--- src/rtl/alu_exec_stage.sv ---
// Execute-stage ALU with valid/ready handshakes and a two-entry (main + skid) output buffer.
// in_ready is registered, so it does not depend combinationally on out_ready.
module alu_exec_stage #(
    parameter int DATA_W = 32,
    parameter int TAG_W  = 5
) (
    input  logic              clk,
    input  logic              rst,
    input  logic              flush,
    input  logic              in_valid,
    output logic              in_ready,
    input  logic [3:0]        alu_ctrl,
    input  logic [DATA_W-1:0] op_a,
    input  logic [DATA_W-1:0] op_b,
    input  logic [TAG_W-1:0]  in_tag,
    output logic              out_valid,
    input  logic              out_ready,
    output logic [DATA_W-1:0] result,
    output logic              zero,
    output logic              ovf,
    output logic              illegal,
    output logic [TAG_W-1:0]  out_tag
);

    localparam logic [3:0] CTRL_AND    = 4'b0000;
    localparam logic [3:0] CTRL_OR     = 4'b0001;
    localparam logic [3:0] CTRL_ADD    = 4'b0010;
    localparam logic [3:0] CTRL_SUB    = 4'b0110;
    localparam logic [3:0] CTRL_DOUBLE = 4'b0100;

    typedef struct packed {
        logic [DATA_W-1:0] result;
        logic              zero;
        logic              ovf;
        logic              illegal;
        logic [TAG_W-1:0]  tag;
    } entry_t;

    typedef enum logic [1:0] {
        BUF_EMPTY = 2'd0,
        BUF_ONE   = 2'd1,
        BUF_TWO   = 2'd2
    } buf_state_t;

    buf_state_t  state_reg;
    entry_t      main_reg;
    entry_t      skid_reg;
    entry_t      alu_next;
    logic        in_ready_reg;
    logic        out_valid_reg;
    logic        accept;
    logic        pop;

    logic [DATA_W-1:0] sum;
    logic [DATA_W-1:0] diff;
    logic              sign_a;
    logic              sign_b;

    assign sum    = op_a + op_b;
    assign diff   = op_a - op_b;
    assign sign_a = op_a[DATA_W-1];
    assign sign_b = op_b[DATA_W-1];

    always_comb begin
        alu_next         = '0;
        alu_next.tag     = in_tag;
        case (alu_ctrl)
            CTRL_AND:    alu_next.result = op_a & op_b;
            CTRL_OR:     alu_next.result = op_a | op_b;
            CTRL_ADD: begin
                alu_next.result = sum;
                alu_next.ovf    = (sign_a == sign_b) && (sum[DATA_W-1] != sign_a);
            end
            CTRL_SUB: begin
                alu_next.result = diff;
                alu_next.ovf    = (sign_a != sign_b) && (diff[DATA_W-1] != sign_a);
            end
            CTRL_DOUBLE: alu_next.result = {op_a[DATA_W-2:0], 1'b0};
            default:     alu_next.illegal = 1'b1;
        endcase
        // Illegal codes still produce a zero result, so zero reads 1 for them too.
        alu_next.zero = (alu_next.result == '0);
    end

    assign accept = in_valid && in_ready_reg;
    assign pop    = out_valid_reg && out_ready;

    always_ff @(posedge clk) begin
        if (rst) begin
            state_reg     <= BUF_EMPTY;
            in_ready_reg  <= 1'b1;
            out_valid_reg <= 1'b0;
            main_reg      <= '0;
            skid_reg      <= '0;
        end else if (flush) begin
            // Any offered input is dropped; a pop this cycle is already consumed downstream.
            state_reg     <= BUF_EMPTY;
            in_ready_reg  <= 1'b1;
            out_valid_reg <= 1'b0;
            main_reg      <= '0;
            skid_reg      <= '0;
        end else begin
            case (state_reg)
                BUF_EMPTY: begin
                    if (accept) begin
                        main_reg      <= alu_next;
                        out_valid_reg <= 1'b1;
                        state_reg     <= BUF_ONE;
                    end
                end
                BUF_ONE: begin
                    if (accept && pop) begin
                        main_reg <= alu_next;
                    end else if (accept) begin
                        skid_reg     <= alu_next;
                        in_ready_reg <= 1'b0;
                        state_reg    <= BUF_TWO;
                    end else if (pop) begin
                        out_valid_reg <= 1'b0;
                        state_reg     <= BUF_EMPTY;
                    end
                end
                BUF_TWO: begin
                    if (pop) begin
                        main_reg     <= skid_reg;
                        in_ready_reg <= 1'b1;
                        state_reg    <= BUF_ONE;
                    end
                end
                default: begin
                    state_reg     <= BUF_EMPTY;
                    in_ready_reg  <= 1'b1;
                    out_valid_reg <= 1'b0;
                end
            endcase
        end
    end

    assign in_ready  = in_ready_reg;
    assign out_valid = out_valid_reg;
    assign result    = main_reg.result;
    assign zero      = main_reg.zero;
    assign ovf       = main_reg.ovf;
    assign illegal   = main_reg.illegal;
    assign out_tag   = main_reg.tag;

endmodule

--- config.mk ---
export PLATFORM = asap7
export DESIGN_NAME = alu_exec_stage
export DESIGN_NICKNAME = d
export VERILOG_FILES = /design/src/rtl/alu_exec_stage.sv
export SDC_FILE = /design/constraint.sdc
export NUM_CORES = 1
export LEC_CHECK = 0
export ABC_CLOCK_PERIOD_IN_PS = 968
export BUFFER_PORTS_ARGS = -buffer_cell BUFx4_ASAP7_75t_R
export CAP_MARGIN = 15
export CORE_MARGIN = 2.5
export CORE_UTILIZATION = 53
export CORNER = BC
export CTS_CLUSTER_SIZE = 12
export DETAILED_ROUTE_END_ITERATION = 8
export HOLD_SLACK_MARGIN = 12.0
export PLACE_DENSITY = 0.82
export SYNTH_ARGS = -nofsm -noshare
export SYNTH_HDL_FRONTEND = slang
export SYNTH_SLANG_ARGS = --single-unit
--- constraint.sdc ---
# times in ps, capacitances in fF
create_clock -name clk -period 968 [get_ports clk]
set_input_delay 96.8 -clock clk [delete_from_list [all_inputs] [get_ports clk]]
set_output_delay 96.8 -clock clk [all_outputs]
set_load 2 [all_outputs]
**After elaboration in Yosys (flattened, before gate mapping)**

Cells that the tools add are included.

- Bits of input ports: 78
- Logic and storage cells: 76
- Register bits: 84
- Output and inout bits: 42

- Eq/ne operators: 18
- Reduce and logical (&&, ||, !) cells: 16
- Bitwise operators: 5
- Add/subtract/negate cells: 2
- Multiplexer cells: 22

Operator list:

| kind | number |
|---|---|
| one-hot mux 32 bit (5 select lines) | 1 |
| two-way mux 40 bit | 3 |
| one-hot mux 40 bit (3 select lines) | 1 |
| adder 32 bit | 1 |
| AND 32 bit | 1 |
| zero test 32 bit | 1 |
| OR 32 bit | 1 |
| subtractor 32 bit | 1 |
| inequality test 2 bit (second input constant) | 7 |
| AND reduction 4 bit | 3 |
| two-way mux 2 bit | 5 |
| equality test 4 x 3 -> 1 bit (second input constant) | 2 |
| two-way mux 1 bit | 8 |
| one-hot mux 1 bit (3 select lines) | 2 |
| one-hot mux 2 bit (3 select lines) | 1 |
| logical AND 1 bit | 5 |
| AND reduction 5 bit | 1 |
| OR reduction 5 bit | 1 |
| equality test 4 x 1 -> 1 bit (second input constant) | 1 |
| equality test 4 x 2 -> 1 bit (second input constant) | 1 |
| zero test 4 bit | 1 |
| inequality test 1 bit | 3 |
| inequality test 3 bit (second input constant) | 1 |
| NOT 1 bit | 3 |
| 8 further kinds | 8 |

**Longest topological paths before layout**

Gate-level depths: netlist of the first run.

- Depth in word-level cells: 6
- Depth in mapped cells: 15
- Depth with buffers taken out: 14

**Least setup slack after synthesis of the first run**

Ideal clock, no wire load.

- Path kind: input -> register
- From: input op_b[0]
- To: register skid_reg[7] in the netlist's numbering
- Required time: 952.6 ps
- Stages: 14
- Path slack: 520.3 ps
- Buffers on the path: 1
- Library setup time: 15.4 ps
- Data arrival time: 432.3 ps
- Cell sequence: BUFx3 > AND2x2 > FAx1 > MAJx2 > MAJx2 > XNOR2x2 > AO221x1 > OR5x1 > OR5x1 > OR5x1 > OR5x1 > OR5x1 > OR5x1 > NAND2x1

- Word-level cells in the longest chain between the ends: 3
- Elaborated cells between the ends (all ways): 6
- Those cells by class: 2 x add/sub; 1 x mux; 2 x bitwise; 1 x reduce/logical

Ends and longest elaborated chain:

| what | line | RTL |
|---|---|---|
| start, declared | 14 | `input logic [DATA_W-1:0] op_b,` |
| subtractor 32 bit, or another cell as far along | 60 | `assign diff = op_a - op_b;` |
| one-hot mux 32 bit (5 select lines) * | 67 | `case (alu_ctrl)` |
| zero test 32 bit * | 82 | `alu_next.zero = (alu_next.result == '0);` |
| end signal, assigned | 115 | `skid_reg <= alu_next;` |
| end, declared | 47 | `entry_t skid_reg;` |

Mark *: on every way between the ends. The rest lies on a longest branch, timed or not.
A chain may end at the register's enable or synchronous reset.

**Final worst setup path of the first run**

- From: input alu_ctrl[0]
- To: register main_reg (netlist bit zero)

- Word-level cells in the longest chain between the ends: 5
- Elaborated cells between the ends (all ways): 10
- Those cells by class: 4 x eq/ne; 4 x mux; 2 x reduce/logical

Ends and longest elaborated chain:

| what | line | RTL |
|---|---|---|
| start, declared | 12 | `input logic [3:0] alu_ctrl,` |
| equality test 4 x 3 -> 1 bit, or another cell as far along | 67 |  |
| one-hot mux 32 bit (5 select lines) * | 67 |  |
| zero test 32 bit * | 82 |  |
| two-way mux 40 bit, on equally long branches | 112, 105 |  |
| one-hot mux 40 bit (3 select lines) * | 103 | `case (state_reg)` |
| end signal, assigned | 106 | `main_reg <= alu_next;` |
| end signal, assigned | 113 | `main_reg <= alu_next;` |
| end signal, assigned | 125 | `main_reg <= skid_reg;` |
| end, declared | 46 | `entry_t main_reg;` |

Mark *: on every way between the ends. The rest lies on a longest branch, timed or not. The select of a mux whose other input is x is not followed.

==> results of run 1 <==
[kinds of logic after synthesis]
logic type,share of synthesized area [%]
flops,16.7
xor+xnor,8.11
compound gates,36.3
buf+inv,8.65
fa+ha+maj,4.76
simple gates,25.5
[worst register-to-register path: stages (launching register included)]
cell and delay (ps):
DFFHQNx1 57, INVx1 19, OR3x1 37, OR3x2 83
NAND2x1 92, OA211x2 24
[power groups by stage]
stage                     clock (uW)  combinational (uW)  sequential [uW]
after floorplan                    0                 186              142
after detailed placement           0                 217              142
final                            112                 219              137
after CTS                        113                 217              137
after global routing             117                 226              137
after global placement             0                 215              142
[final cells by class]
| cell class | instances | share of cell area (%) |
|---|---|---|
| sequential | 84 | 15.6 |
| multi-input combinational | 974 | 69.7 |
| clock buffer | 16 | 1.58 |
| inverter | 111 | 3.11 |
| timing repair buffer | 120 | 7.80 |
| tap | 120 | 2.23 |
[layer usage]
metal  GRT usage, %  routed length (um)
M5             2.56                 155
M6                0                   0
M4             2.39                 451
M2             21.4                1350
M3             16.3                1590
M7                0                   0
[worst max-delay path by stage]
stage,start,to,cells past startpoint
2_1_floorplan,op_b[0],skid_reg[7],14
3_3_place_gp,alu_ctrl[0],skid_reg[7],12
3_5_place_dp,alu_ctrl[0],skid_reg[7],12
4_1_cts,alu_ctrl[0],zero,12
5_1_grt,alu_ctrl[0],zero,12
6_report,alu_ctrl[0],zero,12
[cells in the final DEF (no fill, tap or decap), types with 5 or more instances in the layout]
| cell type | count |
|---|---|
| OR4x1 | 11 |
| INVx1 | 110 |
| AO211x2 | 5 |
| MAJx2 | 50 |
| NOR2x1 | 45 |
| AO221x1 | 27 |
| OR2x2 | 35 |
| AO21x1 | 113 |
| AOI221x1 | 5 |
| DFFHQNx1 | 84 |
| NAND2x1 | 120 |
| OA21x2 | 58 |
| AOI21x1 | 21 |
| XOR2x2 | 21 |
| AOI211x1 | 16 |
| BUFx4 | 128 |
| AND2x2 | 113 |
| XNOR2x2 | 53 |
| AO22x1 | 7 |
| OAI21x1 | 24 |
| OR5x1 | 8 |
| OR3x1 | 27 |
| AND3x1 | 26 |
| OA22x2 | 5 |
| OA211x2 | 101 |
| AO31x2 | 7 |
| AO222x2 | 28 |
| AO32x1 | 7 |
| AND4x1 | 13 |
| AOI22x1 | 7 |
[metrics by stage]
stage / total power [uW] / instances
4_1_cts: 468 / 1425
2_1_floorplan: 328 / 1271
6_report: 469 / 1425
3_3_place_gp: 357 / 1409
3_5_place_dp: 359 / 1409
5_1_grt: 480 / 1425
==> results.sh, run 1 <==
export IMPL_status="finished clean"
export IMPL_cp_num_buf_inv=1
export IMPL_grt_pass1_wl_um=5360
export IMPL_wire_per_inst_um=2.49
export IMPL_htreeDepth=3
export IMPL_final_nets=1380
export IMPL_netlist_instances=1271
export IMPL_cts_buffers_inserted=9
export IMPL_overflow=0
export IMPL_timing_critical_path_mode_cell="OR5x1"
export IMPL_critPathMaxFanout=37
export IMPL_tightest_slew_ps=296
export IMPL_avgSynthCellArea_sq_um=0.115
export IMPL_die_width_um=21.6
export IMPL_clkTransAtPathRegs_ps=18
export IMPL_fmax_ghz=2.11
export IMPL_grt_setup_unrepaired="no"
export IMPL_num_antenna_cells=0
export IMPL_clock_sinks=84
export IMPL_regArea_sq_um=24.5
export IMPL_drive_gt1_share_pct=47.8
export IMPL_fill_cells=1425
export IMPL_path_class="primary input to flip-flop"
export IMPL_max_stage_delay_ps=78
export IMPL_dr_pass1_iters=4
export IMPL_holdBufCountCts=0
export IMPL_multiInputGateArea_sq_um=109
export IMPL_area_growth_syn_to_layout_pct=7.13
export IMPL_critPathLaunchType="primary input"
export IMPL_grt_pass1_vias=10400
export IMPL_io_buffers=119
export IMPL_drv_cap=0
export IMPL_gp_congestion=0.578
export IMPL_syn_nets=1351
export IMPL_drc_errors=0
export IMPL_floorplan_initialDensity_pct=54.5
export IMPL_power_share_clock_pct=24.0
export IMPL_ys_flop_type="DFFHQNx1"
export IMPL_grt_util_all_layers_pct=8.76
export IMPL_coreArea_sq_um=269
export IMPL_dr_first_iter_drc_count=347
export IMPL_setup_violations=0
export IMPL_slew_headroom_pct=7.58
export IMPL_io_pins=120
export IMPL_r2r_slack_ps=647
export IMPL_largest_reg_flops=40
export IMPL_num_vias=12000
export IMPL_finalWirelength_um=3540
export IMPL_synth_most_common_cell="NAND2x1"
export IMPL_fin_crit_sh_pct=49.0
export IMPL_leakage_uw=0.110
export IMPL_synth_cell_types=46
export IMPL_ctsResizeCount=0
export IMPL_end_kind="flip-flop"
export IMPL_place_ws_ps=444
export IMPL_tns_ps=0
export IMPL_synth_top_area_share_pct=16.7
export IMPL_fp_dieArea_sq_um=467
export IMPL_timing_critical_path_required_ps=1003
export IMPL_p_sw_share_pct=33.4
export IMPL_hold_path_end="skid_reg[5]"
export IMPL_syn_cell_area_sq_um=146
export IMPL_cts_tree="done"
export IMPL_clockRootBuffer="BUFx4"
export IMPL_synth_seq_area_share_pct=16.7
export IMPL_grt_max_degree=76
export IMPL_hold_path_class="flip-flop to flip-flop"
export IMPL_r2r_end="skid_reg[11]"
export IMPL_hp_start="skid_reg[5]"
export IMPL_finClkSkew_ps=2.81
export IMPL_worst_ir_drop_vdd_uv=2790
export IMPL_path_cells="BUFx4 > NOR2x2 > AND3x1 > AO222x2 > OR2x2 > OR5x1 > OR5x1 > OR5x1 > OR5x1 > OR5x1 > OR4x1 > AOI221x1"
export IMPL_yosys_area_top_type="DFFHQNx1"
export IMPL_power_frac_seq_pct=29.3
export IMPL_async_flop_share_pct=0
export IMPL_clockBufferDepth=2
export IMPL_ys_ff_latch=84
export IMPL_detailed_place_hpwl_um=2800
export IMPL_design_area_sq_um=157
export IMPL_pwr_share_comb_pct=46.8
export IMPL_synth_commonest_cells="120 x NAND2x1, 113 x AND2x2, 113 x AO21x1, 110 x INVx1, 101 x OA211x2"
export IMPL_crit_slowest_cell="AND3x1"
export IMPL_pwr_density_cell_mw_per_mm2=2990
export IMPL_place_area_sq_um=154
export IMPL_whs_path_depth=1
export IMPL_fin_util_pct=58.4
export IMPL_intPower_uw=312
export IMPL_synth_area_leaders="DFFHQNx1 17%, OA211x2 8.0%, NAND2x1 7.2%"
export IMPL_insertion_delay_ps=48
export IMPL_reg2reg_from="state_reg[1]"
export IMPL_cp_arrival_ps=509
export IMPL_fin_ws_ps=494
export IMPL_drv_slew=0
export IMPL_switching_power_uw=157
export IMPL_period_needed_ps=474
export IMPL_hold_viol=0
export IMPL_whs_ps=40.6
export IMPL_r2r_cells=5
export IMPL_vias_per_cell=8.44
export IMPL_postCtsSetupRepairBufs=0
export IMPL_rows=60
export IMPL_antenna_left=0
export IMPL_cp_top_family="simple AND/OR/NAND/NOR gates"
export IMPL_die_h_um=21.6
export IMPL_yosysWarnings=1
No activity file was read; power rests on OpenSTA's default activity.
==> run 2: changes to the inputs <==
--- a/config.mk
+++ b/config.mk
@@ -5,7 +5,8 @@
 export SDC_FILE = /design/constraint.sdc
 export NUM_CORES = 1
 export LEC_CHECK = 0
-export ABC_CLOCK_PERIOD_IN_PS = 968
+export ABC_AREA = 1
+export ABC_CLOCK_PERIOD_IN_PS = 470
 export BUFFER_PORTS_ARGS = -buffer_cell BUFx4_ASAP7_75t_R
 export CAP_MARGIN = 15
 export CORE_MARGIN = 2.5
@@ -14,7 +15,7 @@
 export CTS_CLUSTER_SIZE = 12
 export DETAILED_ROUTE_END_ITERATION = 8
 export HOLD_SLACK_MARGIN = 12.0
-export PLACE_DENSITY = 0.82
+export PLACE_DENSITY = 0.81
 export SYNTH_ARGS = -nofsm -noshare
 export SYNTH_HDL_FRONTEND = slang
 export SYNTH_SLANG_ARGS = --single-unit
==> constraint.sdc (replaced) <==
# times in ps, capacitances in fF
create_clock -name clk -period 470 [get_ports clk]
set_input_delay 47 -clock clk [delete_from_list [all_inputs] [get_ports clk]]
set_output_delay 47 -clock clk [all_outputs]
set_load 2 [all_outputs]
==> run 2 against run 1 <==
  * Total power is 120% higher
  * Clock skew rose by 0.64 ps
  * Combinational power grew 130%
  * Utilization about the same
  * Global-route usage up 0.23 points
  * Routed wire length grew 8.3%
  * Cell count is 23% higher
  * Area after synthesis increased by 11%
  * Critical path type is now flip-flop to flip-flop
  * Clock power up 110%
  * Sequential power rose by 110%
  * Count of clock-buffer cells in the layout stayed put
  * Setup slack got worse by 380 ps
==> results.sh, run 2 <==
export IMPL_detailed_place_hpwl_um=3280
export IMPL_dr_first_iter_drc_count=263
export IMPL_finClkSkew_ps=3.45
export IMPL_power_share_clock_pct=22.7
export IMPL_finalWirelength_um=3840
export IMPL_pwr_share_comb_pct=49.7
export IMPL_final_nets=1698
export IMPL_ys_flop_type="DFFHQNx1"
export IMPL_switching_power_uw=413
export IMPL_clockBufferDepth=2
export IMPL_area_growth_syn_to_layout_pct=8.22
export IMPL_drv_cap=0
export IMPL_coreArea_sq_um=301
export IMPL_synth_most_common_cell="INVx1"
export IMPL_grt_max_degree=60
export IMPL_syn_nets=1616
export IMPL_die_width_um=22.5
export IMPL_tightest_slew_ps=204
export IMPL_worst_ir_drop_vdd_uv=2620
export IMPL_timing_critical_path_required_ps=505
export IMPL_final_cell_mix="254 x INVx1, 200 x NAND2x1, 195 x AOI21x1, 156 x NOR2x1, 136 x OAI21x1"
export IMPL_clock_sinks=84
export IMPL_use_m3_pct=18.3
export IMPL_num_antenna_cells=0
export IMPL_die_h_um=22.5
export IMPL_critPathMaxFanout=59
export IMPL_power_frac_seq_pct=27.6
export IMPL_slew_headroom_pct=36.4
export IMPL_fmax_ghz=2.77
export IMPL_multiInputGateArea_sq_um=120
export IMPL_ctsResizeCount=0
export IMPL_drv_slew=0
export IMPL_path_class="flip-flop to flip-flop"
export IMPL_num_vias=12900
export IMPL_period_needed_ps=360
export IMPL_drive_gt1_share_pct=24.6
export IMPL_fp_dieArea_sq_um=507
export IMPL_vias_per_cell=7.37
export IMPL_p_total_uw=1020
export IMPL_synth_area_leaders="DFFHQNx1 15%, AOI21x1 14%, NAND2x1 11%"
export IMPL_yosys_area_top_type="DFFHQNx1"
export IMPL_busiest_layer="M2"
export IMPL_setup_violations=0
export IMPL_tns_ps=0
export IMPL_status="finished clean"
export IMPL_yosysWarnings=1
export IMPL_layout_commonest_cell="INVx1"
export IMPL_postCtsSetupRepairBufs=0
export IMPL_io_pins=120
export IMPL_intPower_uw=606
export IMPL_cp_arrival_ps=395
export IMPL_leakage_uw=0.112
export IMPL_insertion_delay_ps=48
export IMPL_cts_buffers_inserted=9
export IMPL_whs_ps=18.4
export IMPL_regArea_sq_um=24.5
export IMPL_dr_pass1_iters=4
export IMPL_whs_path_depth=2
export IMPL_synth_top_area_share_pct=15.1
export IMPL_hold_path_class="primary input to flip-flop"
export IMPL_overflow=0
export IMPL_holdBufCountCts=0
export IMPL_synth_commonest_cells="255 x INVx1, 200 x NAND2x1, 195 x AOI21x1, 156 x NOR2x1, 136 x OAI21x1"
export IMPL_fin_crit_sh_pct=76.7
export IMPL_netlist_instances=1536
export IMPL_r2r_cells=12
export IMPL_async_flop_share_pct=0
export IMPL_antenna_left=0
export IMPL_clockRootBuffer="BUFx4"
export IMPL_p_sw_share_pct=40.5
export IMPL_critPathLaunchType="flip-flop"
export IMPL_use_m2_pct=20.8
export IMPL_hold_viol=0
export IMPL_use_m4_pct=2.56
export IMPL_grt_pass1_wl_um=5960
export IMPL_pwr_density_cell_mw_per_mm2=5800
export IMPL_io_buffers=119
export IMPL_clkTransAtPathRegs_ps=19
export IMPL_synth_cell_types=44
export IMPL_floorplan_initialDensity_pct=53.9
export IMPL_rows=64
export IMPL_end_kind="flip-flop"
export IMPL_cts_tree="done"
export IMPL_synth_seq_area_share_pct=15.1
export IMPL_grt_setup_unrepaired="no"
export IMPL_avgSynthCellArea_sq_um=0.106
export IMPL_ys_ff_latch=84
export IMPL_htreeDepth=3
export IMPL_grt_pass1_vias=11700
export IMPL_syn_cell_area_sq_um=162
export IMPL_gp_congestion=0.584
export IMPL_drc_errors=0
export IMPL_wire_per_inst_um=2.19
export IMPL_largest_reg_flops=40
export IMPL_fill_cells=1698
export IMPL_grt_util_all_layers_pct=8.99
==> run 2: cell count changes in the layout (fill, tap and decap cells not counted), sizes merged, moves of 24 or more <==
cell | previous run | this run
OA211 | 101 | 24
NAND2 | 120 | 213
AO222 | 28 | 0
OR3 | 28 | 4
NOR2 | 46 | 173
AND2 | 114 | 75
MAJ | 50 | 2
OAI21 | 24 | 136
AOI21 | 21 | 195
XNOR2 | 53 | 19
OR2 | 35 | 8
INV | 111 | 271
==> run 2: worst max-delay path, stage by stage, from the launching register on <==
cell and delay, ps:
DFFHQNx1 62, INVx1 26, NOR2x1 15, INVx1 13
NOR2x1 12, NOR2x1 12, INVx1 8, NOR2x1 7
BUFx3 28, INVx2 76, AO21x1 35, AO21x1 18
AOI21x1 9
==> run 2: final timing paths <==
kind,slack (ps),to,start
hold reg to reg,37,skid_reg[5],skid_reg[5]
hold / removal,18,skid_reg[1],in_tag[1]
setup reg to reg,110,result[25],state_reg[0]
setup / recovery,110,result[25],state_reg[0]
==> run 2: layout make-up <==
| type | count | share of cell area, % |
|---|---|---|
| Multi-Input combinational cell | 1122 | 68.2 |
| Inverter | 271 | 6.89 |
| Clock buffer | 16 | 1.41 |
| Timing Repair Buffer | 130 | 7.46 |
| Tap cell | 128 | 2.12 |
| Sequential cell | 84 | 13.9 |
==> run 2: layer usage <==
| layer | wire length, um | vias to the layer above |
|---|---|---|
| M1 | - | 5119 |
| M2 | 1390 | 6949 |
| M3 | 1850 | 769 |
| M4 | 502 | 71 |
| M5 | 94 | 2 |
| M6 | 0 | 0 |
| M7 | 0 | - |
==> run 2: stage by stage <==
stage	util, %	setup slack (ps)	area, sq um	cells
after floorplan	-	162	162	1536
after global placement	57.5	115	173	1735
after detailed placement	57.5	113	173	1735
after CTS	58.3	120	176	1751
after global routing	58.3	96.4	176	1751
final	58.3	110	176	1751
==> run 2: power groups by stage <==
stage | Combinational [uW] | Sequential (uW) | Clock, uW
after floorplan | 427 | 291 | 0
after global placement | 499 | 292 | 0
after detailed placement | 504 | 292 | 0
after CTS | 505 | 281 | 232
after global routing | 527 | 281 | 239
final | 507 | 281 | 231
==> run 2: logic make-up after synthesis <==
kind of cell / share of synthesized area [%]
buf+inv: 11.1
flops: 15.1
simple gates: 30.6
fa+ha+maj: 0.413
compound gates: 37.4
xor+xnor: 5.35
==> run 3: changes to the inputs <==
--- a/config.mk
+++ b/config.mk
@@ -6,7 +6,7 @@
 export NUM_CORES = 1
 export LEC_CHECK = 0
 export ABC_AREA = 1
-export ABC_CLOCK_PERIOD_IN_PS = 470
+export ABC_CLOCK_PERIOD_IN_PS = 375
 export BUFFER_PORTS_ARGS = -buffer_cell BUFx4_ASAP7_75t_R
 export CAP_MARGIN = 15
 export CORE_MARGIN = 2.5
==> constraint.sdc (replaced) <==
# times in ps, capacitances in fF
create_clock -name clk -period 375 [get_ports clk]
set_input_delay 37.5 -clock clk [delete_from_list [all_inputs] [get_ports clk]]
set_output_delay 37.5 -clock clk [all_outputs]
set_load 2 [all_outputs]
==> run 3 against run 2 <==
  * Via count decreased by 0.91%
  * Die area unchanged
  * Worst hold slack improved by 1.9 ps
  * Count of clock-buffer cells in the layout decreased by 4
  * First-iteration DRC count increased by 7.2%
  * Utilization increased by 0.29 points
  * Clock power increased by 16%
  * Sequential share of layout area decreased by 0.068 points
  * Clock skew increased by 0.60 ps
  * Design area increased by 0.49%
  * Routed wire length decreased by 0.55%
  * Largest power group unchanged
==> results.sh, run 3 (same netlist as run 2, synthesis figures left out) <==
export IMPL_num_antenna_cells=0
export IMPL_grt_max_degree=49
export IMPL_intPower_uw=724
export IMPL_r2r_end="result[11]"
export IMPL_grt_util_all_layers_pct=8.94
export IMPL_layout_commonest_cell="INVx1"
export IMPL_path_cells="BUFx4 > NAND2x1 > INVx1 > FAx1 > INVx1 > NAND2x1 > AOI21x1 > AOI21x1 > NOR2x1 > OAI21x1 > INVx1 > AOI21x1 > INVx1 > NAND2x1 > AOI21x1 > NOR2x2 > NAND3x2 > OAI21x1 > NAND2x1 > AOI21x1"
export IMPL_pwr_share_comb_pct=50.6
export IMPL_switching_power_uw=532
export IMPL_postCtsSetupRepairBufs=0
export IMPL_insertion_delay_ps=49
export IMPL_path_class="primary input to flip-flop"
export IMPL_pwr_density_cell_mw_per_mm2=7110
export IMPL_hold_viol=0
export IMPL_cts_tree="done"
export IMPL_finalWirelength_um=3820
export IMPL_timing_critical_path_mode_cell="AOI21x1"
export IMPL_fill_cells=1626
export IMPL_clkTransAtPathRegs_ps=20
export IMPL_critPathLaunchType="primary input"
export IMPL_clockBufferDepth=2
export IMPL_fin_ws_ps=83.9
export IMPL_tns_ps=0
export IMPL_place_area_sq_um=174
export IMPL_cts_buffers_inserted=9
export IMPL_status="finished clean"
export IMPL_detailed_place_hpwl_um=3280
export IMPL_power_share_clock_pct=21.4
export IMPL_dr_pass1_iters=4
export IMPL_grt_pass1_wl_um=5920
export IMPL_fp_dieArea_sq_um=507
export IMPL_area_growth_syn_to_layout_pct=8.75
export IMPL_clockRootBuffer="BUFx4"
export IMPL_vias_per_cell=7.26
export IMPL_r2r_slack_ps=102
export IMPL_stdcell_count=1763
export IMPL_crit_slowest_cell="FAx1"
export IMPL_fin_crit_sh_pct=77.6
export IMPL_gp_congestion=0.613
export IMPL_hp_start="in_tag[0]"
export IMPL_critPathMaxFanout=5
export IMPL_fmax_ghz=3.43
export IMPL_overflow=0
export IMPL_grt_setup_unrepaired="no"
export IMPL_critPathLaunch="op_a[0]"
export IMPL_grt_pass1_vias=11600
export IMPL_num_vias=12800
export IMPL_drv_cap=0
export IMPL_power_frac_seq_pct=28.0
export IMPL_period_needed_ps=291
export IMPL_finClkSkew_ps=4.05
export IMPL_hold_path_class="primary input to flip-flop"
export IMPL_final_nets=1710
export IMPL_cp_arrival_ps=326
export IMPL_die_h_um=22.5
export IMPL_htreeDepth=3
export IMPL_rows=64
export IMPL_p_total_uw=1260
export IMPL_setup_violations=0
export IMPL_dr_first_iter_drc_count=282
export IMPL_tightest_slew_ps=188
export IMPL_slew_headroom_pct=41.3
export IMPL_timing_critical_path_required_ps=410
export IMPL_antenna_left=0
export IMPL_floorplan_initialDensity_pct=53.9
export IMPL_leakage_uw=0.112
export IMPL_worst_ir_drop_vdd_uv=2730
export IMPL_io_buffers=119
export IMPL_r2r_cells=12
export IMPL_drv_slew=0
export IMPL_design_area_sq_um=177
export IMPL_wire_per_inst_um=2.16
export IMPL_p_sw_share_pct=42.4
export IMPL_reg2reg_from="state_reg[0]"
export IMPL_dp_cells=1742
export IMPL_coreArea_sq_um=301
export IMPL_io_pins=120
export IMPL_die_width_um=22.5
export IMPL_end_kind="flip-flop"
export IMPL_drive_gt1_share_pct=25.2
export IMPL_final_cell_mix="254 x INVx1, 200 x NAND2x1, 195 x AOI21x1, 156 x NOR2x1, 136 x OAI21x1"
export IMPL_drc_errors=0
export IMPL_endpoint="zero"
export IMPL_place_ws_ps=32.0
export IMPL_max_stage_delay_ps=24
export IMPL_clock_sinks=84
export IMPL_largest_reg_flops=40
[run 3: cell types whose count changed in the layout (fill, tap and decap cells not counted), sizes merged]
cell  delta
BUF      +8
INV      +4
[run 3: power groups by stage]
| stage | Combinational [uW] | Clock (uW) | Sequential (uW) |
|---|---|---|---|
| 3_5_place_dp | 631 | 0 | 366 |
| 5_1_grt | 660 | 280 | 352 |
| 6_report | 635 | 269 | 352 |
| 2_1_floorplan | 535 | 0 | 365 |
| 3_3_place_gp | 625 | 0 | 366 |
| 4_1_cts | 633 | 270 | 352 |
[run 3: layout make-up]
type | count | area, sq um | share of cell area, %
clock buffer | 12 | 1.82 | 1.03
clock inverter | 4 | 0.423 | 0.239
inverter | 271 | 12.1 | 6.86
multi-input combinational | 1122 | 120 | 67.9
sequential | 84 | 24.5 | 13.9
tap | 128 | 3.73 | 2.11
timing repair buffer | 142 | 14.2 | 8.04
[run 3: how the worst min path moves through the flow]
stage / endpoint / slack (ps) / cells past startpoint
4_1_cts: skid_reg[0] / 19 / 3
6_report: skid_reg[0] / 20 / 3
3_3_place_gp: skid_reg[5] / 36 / 1
5_1_grt: skid_reg[0] / 18 / 3
3_5_place_dp: skid_reg[5] / 37 / 1
2_1_floorplan: skid_reg[5] / 35 / 1
[run 3: repair_timing]
item	CTS	global route
hold endpoints to repair	5	0
hold buffers	5	0
gates resized for setup	0	0
[run 3: worst max-delay path: cells and delay by family]
kind	cells	cell delay, ps
simple gates	7	93
fa+ha+maj	1	24
compound gates	7	106
buf+inv	5	62
[run 3: metal layers]
metal | vias up | wire length [um] | GRT usage [%]
M7 | - | 0 | 0
M4 | 83 | 463 | 2.53
M1 | 5140 | - | -
M2 | 6838 | 1420 | 20.9
M5 | 0 | 122 | 2.24
M6 | 0 | 0 | 0
M3 | 731 | 1810 | 17.6
[run 3: through the flow]
step           util, %  hold slack [ps]
6_report          58.6             20.3
5_1_grt           58.6             17.7
4_1_cts           58.6             19.0
3_5_place_dp      57.8             36.6
3_3_place_gp      57.8             35.7
2_1_floorplan        -             34.8
